===== src/rtl/crc_encode_serial.sv =====
// Bit-serial CRC encoder: one data bit per clock, MSB first, codeword {data, crc}.
// Optional build macro CRC_ERR_INJECT_EN adds a single-bit error injection port pair.
//
// state | meaning
// IDLE  | ready for a new data word
// SHIFT | dividing the latched word, one bit per cycle (N cycles)
// DONE  | codeword presented, waiting for out_ready
module crc_encode_serial #(
    parameter int            N   = 16,
    parameter int            R   = 7,
    parameter logic [R-1:0]  DIV = 7'b1111011
) (
    input  logic                         clk,
    input  logic                         rst,
    input  logic [N-1:0]                 in_data,
    input  logic                         in_valid,
`ifdef CRC_ERR_INJECT_EN
    input  logic                         inj_en,
    input  logic [$clog2(N+R-1)-1:0]     inj_pos,
`endif
    output logic                         in_ready,
    output logic [N+R-2:0]               out_stream,
    output logic                         out_valid,
    input  logic                         out_ready
);

    localparam int W  = N + R - 1;
    localparam int CW = (N > 1) ? $clog2(N) : 1;
    localparam int PW = $clog2(W);

    typedef enum logic [1:0] {
        IDLE  = 2'd0,
        SHIFT = 2'd1,
        DONE  = 2'd2
    } state_t;

    initial begin
        if (R < 3)
            $fatal(1, "crc_encode_serial: R must be at least 3");
        if (DIV[R-1] !== 1'b1)
            $fatal(1, "crc_encode_serial: DIV top bit must be 1");
    end

    state_t         state_q, state_d;
    logic [N-1:0]   data_q, data_d;
    logic [R-2:0]   rem_q, rem_d, rem_step;
    logic [CW-1:0]  cnt_q, cnt_d;
    logic           ov_q, ov_d;
    logic [W-1:0]   os_q, os_d;
    logic [W-1:0]   flip;
    logic           fb;

`ifdef CRC_ERR_INJECT_EN
    logic           inj_en_q, inj_en_d;
    logic [PW-1:0]  inj_pos_q, inj_pos_d;
`endif

    always_ff @(posedge clk) begin
        if (rst) begin
            state_q <= IDLE;
            data_q  <= '0;
            rem_q   <= '0;
            cnt_q   <= '0;
            ov_q    <= 1'b0;
            os_q    <= '0;
`ifdef CRC_ERR_INJECT_EN
            inj_en_q  <= 1'b0;
            inj_pos_q <= '0;
`endif
        end else begin
            state_q <= state_d;
            data_q  <= data_d;
            rem_q   <= rem_d;
            cnt_q   <= cnt_d;
            ov_q    <= ov_d;
            os_q    <= os_d;
`ifdef CRC_ERR_INJECT_EN
            inj_en_q  <= inj_en_d;
            inj_pos_q <= inj_pos_d;
`endif
        end
    end

    // Flip is applied to the finished codeword, so the CRC itself is computed clean.
    always_comb begin
        flip = '0;
`ifdef CRC_ERR_INJECT_EN
        if (inj_en_q && ({1'b0, inj_pos_q} < (PW+1)'(W)))
            flip = W'(1) << inj_pos_q;
`endif
    end

    always_comb begin
        fb       = rem_q[R-2] ^ data_q[cnt_q];
        rem_step = {rem_q[R-3:0], 1'b0} ^ (fb ? DIV[R-2:0] : '0);
    end

    always_comb begin
        state_d = state_q;
        data_d  = data_q;
        rem_d   = rem_q;
        cnt_d   = cnt_q;
        ov_d    = ov_q;
        os_d    = os_q;
`ifdef CRC_ERR_INJECT_EN
        inj_en_d  = inj_en_q;
        inj_pos_d = inj_pos_q;
`endif
        case (state_q)
            IDLE: begin
                if (in_valid) begin
                    data_d  = in_data;
                    rem_d   = '0;
                    cnt_d   = CW'(N - 1);
                    state_d = SHIFT;
`ifdef CRC_ERR_INJECT_EN
                    inj_en_d  = inj_en;
                    inj_pos_d = inj_pos;
`endif
                end
            end
            SHIFT: begin
                rem_d = rem_step;
                if (cnt_q == '0) begin
                    state_d = DONE;
                    ov_d    = 1'b1;
                    os_d    = {data_q, rem_step} ^ flip;
                end else begin
                    cnt_d = cnt_q - 1'b1;
                end
            end
            DONE: begin
                if (out_ready) begin
                    state_d = IDLE;
                    ov_d    = 1'b0;
                end
            end
            default: begin
                state_d = IDLE;
                ov_d    = 1'b0;
            end
        endcase
    end

    assign in_ready   = (state_q == IDLE);
    assign out_valid  = ov_q;
    assign out_stream = os_q;

endmodule


===== config.mk =====
export PLATFORM = ihp-sg13g2
export DESIGN_NAME = crc_encode_serial
export DESIGN_NICKNAME = d
export VERILOG_FILES = /design/src/rtl/crc_encode_serial.sv
export SDC_FILE = /design/constraint.sdc
export NUM_CORES = 1
export LEC_CHECK = 0
export ABC_AREA = 1
export ABC_CLOCK_PERIOD_IN_PS = 1000
export BUFFER_PORTS_ARGS = -buffer_cell sg13g2_buf_1
export CELL_PAD_IN_SITES_DETAIL_PLACEMENT = 1
export CELL_PAD_IN_SITES_GLOBAL_PLACEMENT = 1
export CORE_MARGIN = 18
export CORE_UTILIZATION = 40
export CTS_CLUSTER_DIAMETER = 150
export DETAILED_ROUTE_END_ITERATION = 8
export PLACE_DENSITY = 0.78
export RECOVER_POWER = 100
export SLEW_MARGIN = 10
export SYNTH_ARGS = -nofsm -noshare
export SYNTH_HDL_FRONTEND = slang
export SYNTH_SLANG_ARGS = --single-unit

===== constraint.sdc =====
create_clock -name clk -period 1 [get_ports clk]
set_input_delay 0.05 -clock clk [delete_from_list [all_inputs] [get_ports clk]]
set_output_delay 0.05 -clock clk [all_outputs]
set_load 0.03 [all_outputs]

==> results of run 1 <==
-- critical path: stages, from the launching register on --
cell	delay, ps
dfrbpq_2	220
buf_2	110
nand2_2	50
nand3_1	50
nand2_1	70
nor2b_2	70
nand2_2	60
nand3_1	70
nand2_2	130
buf_1	110
nor2_1	50
a21oi_1	40
nor2_1	50
-- synth_stat cells (all sizes together) --
cell | n | area share, %
nor3 | 1 | 0.21
dfrbpq | 51 | 58
a22oi | 1 | 0.25
nor2b | 3 | 0.63
a221oi | 1 | 0.34
a21oi | 51 | 11
o21ai | 44 | 9.2
nand2 | 35 | 6.4
buf | 13 | 2.6
nand2b | 4 | 1.3
inv | 31 | 4.0
tiehi | 1 | 0.17
nor2 | 15 | 3.3
nand3 | 14 | 2.9
-- power by group --
group          switching [mW]  internal, mW
Sequential             0.0905          3.03
Clock                   0.464         0.369
Combinational           0.632         0.465
Total                    1.19          3.87
-- through the flow --
step,hold WS (ps),instance area [um2],setup WS (ps),power [mW],utilization (%)
finish,15.2,5970,-192,5.05,56.7
global route,3.02,5970,-285,5.29,56.7
CTS,5.92,5860,-171,5.04,55.7
detailed placement,261,5380,-171,4.07,51.1
global placement,256,5380,-109,4.02,51.1
floorplan,103,4710,-31.6,3.70,-
-- cell type report --
class,instances,area share (%)
Timing Repair Buffer,112,19.2
Clock buffer,11,2.43
Sequential cell,51,41.9
Inverter,31,3.16
Multi-Input combinational cell,169,26.6
Tie cell,51,6.19
Clock inverter,5,0.456
-- kinds of logic after synthesis --
logic type | synth area share (%)
flip-flops | 57.9
buffers and inverters | 6.64
other | 0.168
AND/OR/NAND/NOR | 14.8
AO/OA/AOI/OAI | 20.5
-- how the worst max path moves through the flow --
stage               slack, ps  depth (start not counted)  endpoint  startpoint
global route             -290                         10  rem_q[1]    cnt_q[1]
finish                   -190                         12  rem_q[0]    cnt_q[2]
floorplan                 -30                         10  rem_q[1]    cnt_q[2]
global placement         -110                         10  rem_q[1]    cnt_q[0]
detailed placement       -170                         12  rem_q[1]    cnt_q[1]
CTS                      -170                         11  rem_q[1]    cnt_q[2]
-- routing by layer --
metal,wire [um],global-route usage [%],vias to the layer above
Metal1,-,-,1204
Metal2,5620,19.0,939
Metal3,3600,9.49,37
Metal4,171,0,0
Metal5,0,0,-
-- registers in the layout (all words and copies together), names as in the netlist --
register / cells
cnt_q: 4
state_q: 2
rem_q: 6
out_valid: 1
out_stream: 22
data_q: 16
-- repair_timing --
action                                  in CTS  in global routing
pin swaps                                   19                 16
endpoints found under the setup margin      33                 34
setup buffers                               18                  9
gates resized for setup                     31                  9
==> results.sh, run 1 <==
export IMPL_outcome="finished, violations left"
export IMPL_violations="negative setup slack"
export IMPL_r2r_end="rem_q[0]"
export IMPL_multi_input_area_um2=1590
export IMPL_grt_max_degree=9
export IMPL_critPathMaxFanout=6
export IMPL_synth_distinct_cells=19
export IMPL_layout_common_cells="89 x buf_1, 51 x tiehi, 48 x dfrbpq_1"
export IMPL_grt_overflow=0
export IMPL_power_density_nw_per_um2=846
export IMPL_layout_cells_most_common="buf_1"
export IMPL_drv_cap=0
export IMPL_drive_gt1_share_pct=17.7
export IMPL_dp_hpwl_um=7010
export IMPL_dp_cells=397
export IMPL_drtPass1Iterations=4
export IMPL_final_hold_viol_count=0
export IMPL_taps=0
export IMPL_dieArea_um2=19600
export IMPL_area_growth_pct=38.4
export IMPL_n_fill_cell=771
export IMPL_drc=0
export IMPL_instances_no_fill=430
export IMPL_antenna_found_initial=0
export IMPL_syn_inst=265
export IMPL_fin_crit_ps=1190
export IMPL_holdPathStages=3
export IMPL_io_buffers=43
export IMPL_rsz0062_at_grt="true"
export IMPL_grt_pass1_vias=2379
export IMPL_worstHoldStart="in_data[1]"
export IMPL_max_freq_ghz=0.839
export IMPL_drt_iter0_markers=110
export IMPL_grt_pass1_wl_um=15100
export IMPL_worst_pin_slew_ps=179
export IMPL_reg2reg_from="cnt_q[2]"
export IMPL_min_to="data_q[1]"
export IMPL_clk_pin_slew_worst_paths_ps=50
export IMPL_rows=27
export IMPL_finalWirelength_um=9390
export IMPL_holdBufCountCts=0
export IMPL_cts_buffers=9
export IMPL_ys_ff_latch=51
export IMPL_grt_usage_pct=6.83
export IMPL_worstHoldPathType="primary input to flop"
export IMPL_htree_levels=3
export IMPL_maxSlewHeadroom_pct=92.8
export IMPL_vias_per_cell=5.07
export IMPL_numClockSinks=51
export IMPL_tns_ps=-3710
export IMPL_clk_latency_ps=240
export IMPL_rr_worst_depth=12
export IMPL_ir_drop_mv=6.75
export IMPL_drv_fanout=0
export IMPL_cts_tree="done"
export IMPL_fin_ws_ps=-192
export IMPL_ys_seq_area_share_pct=57.9
export IMPL_die_x_um=140
export IMPL_design_core_area_um2=10500
export IMPL_period_share_pct=119
export IMPL_place_congestion=0.482
export IMPL_vias=2180
export IMPL_rrSetupSlack_ps=-190
export IMPL_p_leak_nw=267
export IMPL_die_h_um=140
export IMPL_crit_required_ps=1120
export IMPL_ios=44
export IMPL_detail_route_antenna_nets=0
export IMPL_wl_per_cell_um=21.8
export IMPL_synthesis_area_um2=4320
export IMPL_setup_viol=32
export IMPL_worst_clock_skew_ps=5.73
export IMPL_antennaDiodeCount=0
export IMPL_finalMaxSlewViolations=0
export IMPL_arrival_ps=1310
export IMPL_clockBufferDepth=2
export IMPL_seq_area_um2=2500
export IMPL_worstSetupStartpointType="flop"
export IMPL_endpoint_kind="flop"
export IMPL_nets=445
export IMPL_yosys_warnings=1
export IMPL_postSynthAreaPerCell_um2=16.3
export IMPL_worstSetupPathType="flop to flop"
export IMPL_initial_core_util_pct=41.0
export IMPL_root_buffer="buf_4"
Power figures use the tool's default switching activity.
==> run 2: changes to the inputs <==
- CORE_UTILIZATION: 40 -> 35
- PLACE_DENSITY: 0.78 -> 0.69
==> run 2 against run 1 <==
Final area shrank 2.3%. Cell count shrank 2.6%. Flip-flop and latch count is the same. Utilization shrank 8.5 points. The run still ends with negative setup slack unresolved. Fmax shrank 2.5%. Largest power group unchanged. Setup slack lost 30 ps. Critical path type unchanged. Non-clock buffer count shrank 11. Power shrank 1.4%. Global-route usage shrank 0.91 points. Sequential power is essentially flat.
==> results.sh, run 2 (synthesis results as in run 1) <==
export IMPL_clock_power_share_pct=16.6
export IMPL_root_buffer="buf_4"
export IMPL_worst_clock_skew_ps=6.36
export IMPL_grt_overflow=0
export IMPL_die_x_um=147
export IMPL_crit_buf_inv=2
export IMPL_place_ws_ps=-223
export IMPL_vias=2124
export IMPL_fin_crit_ps=1220
export IMPL_highest_layer="Metal4"
export IMPL_drt_iter0_markers=56
export IMPL_power_frac_seq_pct=62.7
export IMPL_crit_required_ps=1110
export IMPL_layout_common_cells="82 x buf_1, 51 x tiehi, 48 x dfrbpq_1"
export IMPL_place_area_um2=5420
export IMPL_grt_pass1_wl_um=14600
export IMPL_switchingPower_mw=1.15
export IMPL_cp_common_cell="nand2_2"
export IMPL_drive_gt1_share_pct=18.6
export IMPL_place_congestion=0.491
export IMPL_taps=0
export IMPL_largest_reg_flops=22
export IMPL_design_core_area_um2=12100
export IMPL_endpoint_kind="flop"
export IMPL_cts_buffers=9
export IMPL_nets=434
export IMPL_path_delay_family="simple AND/OR/NAND/NOR gates"
export IMPL_drtPass1Iterations=4
export IMPL_drv_fanout=0
export IMPL_antenna_found_initial=0
export IMPL_intPower_mw=3.83
export IMPL_violations="negative setup slack"
export IMPL_finalWirelength_um=8800
export IMPL_cts_tree="done"
export IMPL_critPathSlowestCell="dfrbpq_2"
export IMPL_max_freq_ghz=0.819
export IMPL_post_route_util_pct=48.2
export IMPL_drc=0
export IMPL_grt_max_degree=9
export IMPL_rows=29
export IMPL_wl_metal4_um=102
export IMPL_dp_hpwl_um=6810
export IMPL_area_growth_pct=35.2
export IMPL_layout_cells_most_common="buf_1"
export IMPL_clk_latency_ps=230
export IMPL_worstSetupPathType="flop to flop"
export IMPL_worstSetupStartpointType="flop"
export IMPL_arrival_ps=1330
export IMPL_wl_metal2_um=4880
export IMPL_dieArea_um2=21600
export IMPL_final_hold_viol_count=0
export IMPL_grt_usage_pct=5.92
export IMPL_clockBufferDepth=2
export IMPL_critPathMaxFanout=7
export IMPL_detail_route_antenna_nets=0
export IMPL_vias_per_cell=5.07
export IMPL_antennaDiodeCount=0
export IMPL_ios=44
export IMPL_p_comb_share_pct=20.7
export IMPL_initial_core_util_pct=35.7
export IMPL_setup_viol=33
export IMPL_ir_drop_mv=9.00
export IMPL_maxSlewHeadroom_pct=93.4
export IMPL_outcome="finished, violations left"
export IMPL_cpPeakStageDelay_ps=220
export IMPL_tns_ps=-4890
export IMPL_rsz0062_at_grt="true"
export IMPL_finalMaxSlewViolations=0
export IMPL_p_leak_nw=376
export IMPL_die_h_um=147
export IMPL_worst_pin_slew_ps=165
export IMPL_fin_ws_ps=-222
export IMPL_grt_pass1_vias=2391
export IMPL_power_density_nw_per_um2=853
export IMPL_design_area_um2=5840
export IMPL_htree_levels=3
export IMPL_period_share_pct=122
export IMPL_io_buffers=43
export IMPL_clk_pin_slew_worst_paths_ps=50
export IMPL_switching_share_pct=23.1
export IMPL_cp_cell_sequence="buf_8, o21ai_1, nor2_2, nor2_2, nand2_2, nand2_2, nand2_2, buf_1, nand3_1, nand3_1, a21oi_1"
export IMPL_numClockSinks=51
export IMPL_totalPowerFinal_mw=4.98
export IMPL_worstHoldPathType="primary input to flop"
export IMPL_wl_per_cell_um=21.0
export IMPL_drv_cap=0
export IMPL_wl_metal3_um=3810
run 2: metrics by stage:
stage               hold slack [ps]  instances
global route                   14.4        419
global placement                257        394
CTS                            2.81        414
finish                         15.2        419
floorplan                       103        315
detailed placement              254        394
run 2: worst reg2reg max path: cells and delay by family, from the launching register on:
kind,cells,stage delay (ps)
compound gates,2,200
flops,1,220
simple gates,7,500
buf+inv,2,190
run 2: path summary, 6_finish.rpt:
check | from | to | slack, ps | cells past startpoint
max reg2reg | cnt_q[2] | rem_q[1] | -220 | 11
max | cnt_q[2] | rem_q[1] | -220 | 11
min reg2reg | out_stream[2] | out_stream[2] | 290 | 2
min | in_data[11] | data_q[11] | 20 | 3
run 2: final cells by class:
class	instances	area, um2
clock inverters	5	27.2
tie cells	51	370
fillers	886	6260
repair buffers	101	994
multi-input cells	169	1610
inverters	31	191
flip-flops and latches	51	2500
clock buffers	11	145
run 2: layer usage:
| metal | vias to the layer above | GRT usage (%) |
|---|---|---|
| Metal2 | 935 | 15.3 |
| Metal3 | 12 | 9.10 |
| Metal5 | - | 0 |
| Metal1 | 1177 | - |
| Metal4 | 0 | 0 |
run 2: what timing repair did:
item                       CTS  global route
hold buffers                 0             0
cloned                       0             0
setup endpoints to repair   33            34
hold endpoints to repair     0             0
pin swaps                   14            23
setup buffers                4             8
gates resized for setup     10            24
run 2: power groups by stage:
stage	Combinational, mW	Sequential (mW)	Clock (mW)
after floorplan	0.480	3.22	0
after global placement	0.888	3.16	0
after detailed placement	0.910	3.17	0
after CTS	0.972	3.13	0.866
after global routing	1.15	3.14	0.955
final	1.03	3.13	0.826
==> run 3: changes to the inputs <==
- ABC_AREA: 1 -> not set
- PLACE_DENSITY: 0.69 -> 0.68
==> run 3 against run 2 <==
The flow still finishes with violations (negative setup slack). Die area rose by 4.8%. Via count is 6.8% higher. Power shrank 4.5%. Global-route usage rose by 0.44 points. Cell count up 6.4%. Clock-buffer cell count is 2 lower. Area after synthesis is 6.4% higher. Critical path depth shrank 4. Fmax decreased by 2.7%. Synthesized cell count up 2.6%. Largest cell class unchanged.
==> results.sh, run 3 <==
export IMPL_finalMaxSlewViolations=0
export IMPL_drive_gt1_share_pct=13.9
export IMPL_cp_common_cell="xnor2_1"
export IMPL_grt_usage_pct=6.36
export IMPL_nets=463
export IMPL_ios=44
export IMPL_syn_inst=272
export IMPL_synthTopCellsByCount="72 x nand2_1, 51 x dfrbpq_1, 43 x a21oi_1"
export IMPL_vias_per_cell=5.09
export IMPL_numClockSinks=51
export IMPL_design_area_um2=6290
export IMPL_hold_worst_slack_ps=44.3
export IMPL_antenna_found_initial=0
export IMPL_clockBufferDepth=2
export IMPL_synth_distinct_cells=30
export IMPL_design_core_area_um2=13000
export IMPL_drc=0
export IMPL_worst_pin_slew_ps=222
export IMPL_ys_ff_latch=51
export IMPL_synth_ff_type="dfrbpq_1"
export IMPL_max_freq_ghz=0.797
export IMPL_clk_pin_slew_worst_paths_ps=50
export IMPL_die_h_um=151
export IMPL_rr_worst_depth=7
export IMPL_io_buffers=43
export IMPL_cpPeakStageDelay_ps=250
export IMPL_grt_max_degree=9
export IMPL_antennaDiodeCount=0
export IMPL_layout_cells_most_common="buf_1"
export IMPL_post_synth_top_count_cell="nand2_1"
export IMPL_worst_clock_skew_ps=6.62
export IMPL_detail_route_antenna_nets=0
export IMPL_endpoint_kind="flop"
export IMPL_final_hold_viol_count=0
export IMPL_synth_top_area_share_pct=54.4
export IMPL_arrival_ps=1360
export IMPL_finalWirelength_um=9790
export IMPL_initial_core_util_pct=35.5
export IMPL_layout_common_cells="91 x buf_1, 68 x nand2_1, 51 x tiehi"
export IMPL_fin_ws_ps=-255
export IMPL_place_ws_ps=-266
export IMPL_worstHoldPathType="primary input to flop"
export IMPL_wl_per_cell_um=22.0
export IMPL_postSynthAreaPerCell_um2=16.9
export IMPL_die_x_um=151
export IMPL_power_density_nw_per_um2=757
export IMPL_cts_buffers=9
export IMPL_dieArea_um2=22700
export IMPL_violations="negative setup slack"
export IMPL_place_area_um2=5650
export IMPL_worstSetupPathType="flop to flop"
export IMPL_cp_cell_sequence="mux4_1, mux2_2, xnor2_1, buf_2, xnor2_1, nor2_2, nor3_2"
export IMPL_fin_crit_ps=1260
export IMPL_grt_pass1_wl_um=16300
export IMPL_area_growth_pct=36.8
export IMPL_crit_required_ps=1100
export IMPL_dp_hpwl_um=7790
export IMPL_outcome="finished, violations left"
export IMPL_critPathSlowestCell="dfrbpq_2"
export IMPL_critPathMaxFanout=5
export IMPL_largest_reg_flops=22
export IMPL_root_buffer="buf_4"
export IMPL_rows=30
export IMPL_rsz0062_at_grt="true"
export IMPL_period_share_pct=126
export IMPL_vias=2269
export IMPL_holdPathStages=4
export IMPL_ys_seq_area_share_pct=54.4
export IMPL_ir_drop_mv=12.0
export IMPL_setup_viol=31
export IMPL_drtPass1Iterations=4
export IMPL_tns_ps=-4140
export IMPL_yosys_top_cells_area="dfrbpq_1 54%, nand2_1 11%, a21oi_1 8.5%"
export IMPL_drv_fanout=0
export IMPL_yosys_warnings=1
export IMPL_clk_latency_ps=240
export IMPL_maxSlewHeadroom_pct=91.2
export IMPL_p_leak_nw=407
export IMPL_drv_cap=0
export IMPL_totalPowerFinal_mw=4.76
export IMPL_grt_overflow=0
export IMPL_drt_iter0_markers=97
export IMPL_grt_pass1_vias=2575
export IMPL_yosysTopAreaCell="dfrbpq_1"
export IMPL_taps=0
export IMPL_htree_levels=3
export IMPL_worstSetupStartpointType="flop"
export IMPL_place_congestion=0.498
export IMPL_synthesis_area_um2=4600
export IMPL_cts_tree="done"
-- run 3: path summary, 6_finish.rpt --
| path | end | slack (ps) | start |
|---|---|---|---|
| worst max register to register | out_stream[3] | -260 | cnt_q[1] |
| worst max-delay path | out_stream[3] | -260 | cnt_q[1] |
| worst min register to register | out_stream[12] | 300 | out_stream[12] |
| worst min-delay path | state_q[1] | 40 | out_ready |
-- run 3: repair_timing --
action,CTS,global route
pin swaps,2,9
endpoints found under the hold margin,16,0
resized for setup,17,24
setup buffers,5,1
endpoints found under the setup margin,37,50
hold buffers,16,0
-- run 3: stage by stage --
stage / util (%) / instances
final: 48.5 / 446
after global routing: 48.5 / 446
after CTS: 47.7 / 445
after detailed placement: 43.6 / 411
after global placement: 43.6 / 411
after floorplan: - / 322
-- run 3: cell type report --
type | count | area, um2
clock buffer | 9 | 131
clock inverter | 5 | 27.2
fill | 908 | 6670
inverter | 5 | 27.2
multi-input combinational | 199 | 2000
sequential | 51 | 2510
tie | 51 | 370
timing repair buffer | 126 | 1230
-- run 3: critical path, delay by kind of cell, from the launching register on --
family / cells / cell delay (ps)
buffers and inverters: 1 / 130
and+or+nand+nor: 2 / 130
muxes: 2 / 400
DFF: 1 / 250
xor gates and xnor gates: 2 / 210
-- run 3: power breakdown --
group | switching (mW) | internal [mW]
logic | 0.455 | 0.473
registers | 0.0758 | 2.93
clock network | 0.474 | 0.348
-- run 3: metal layers --
layer   wire length [um]  part of all wire, %  global-route usage (%)
Metal3              3820                   39                    9.06
Metal5                 0                    0                       0
Metal2              5880                   60                    17.4
Metal4                92                 0.94                       0
-- run 3: kinds of logic (layout without fill, tap and decap cells) --
kind of cell    Yosys count  in the layout  synth area share, %
compound gates           56             56                 11.4
xor+xnor                  9              9                 2.84
buf+inv                  21            145                 4.46
flops                    51             51                 54.4
mux                       7              7                 4.58
other cells               1             51                0.158
simple gates            127            127                 22.2
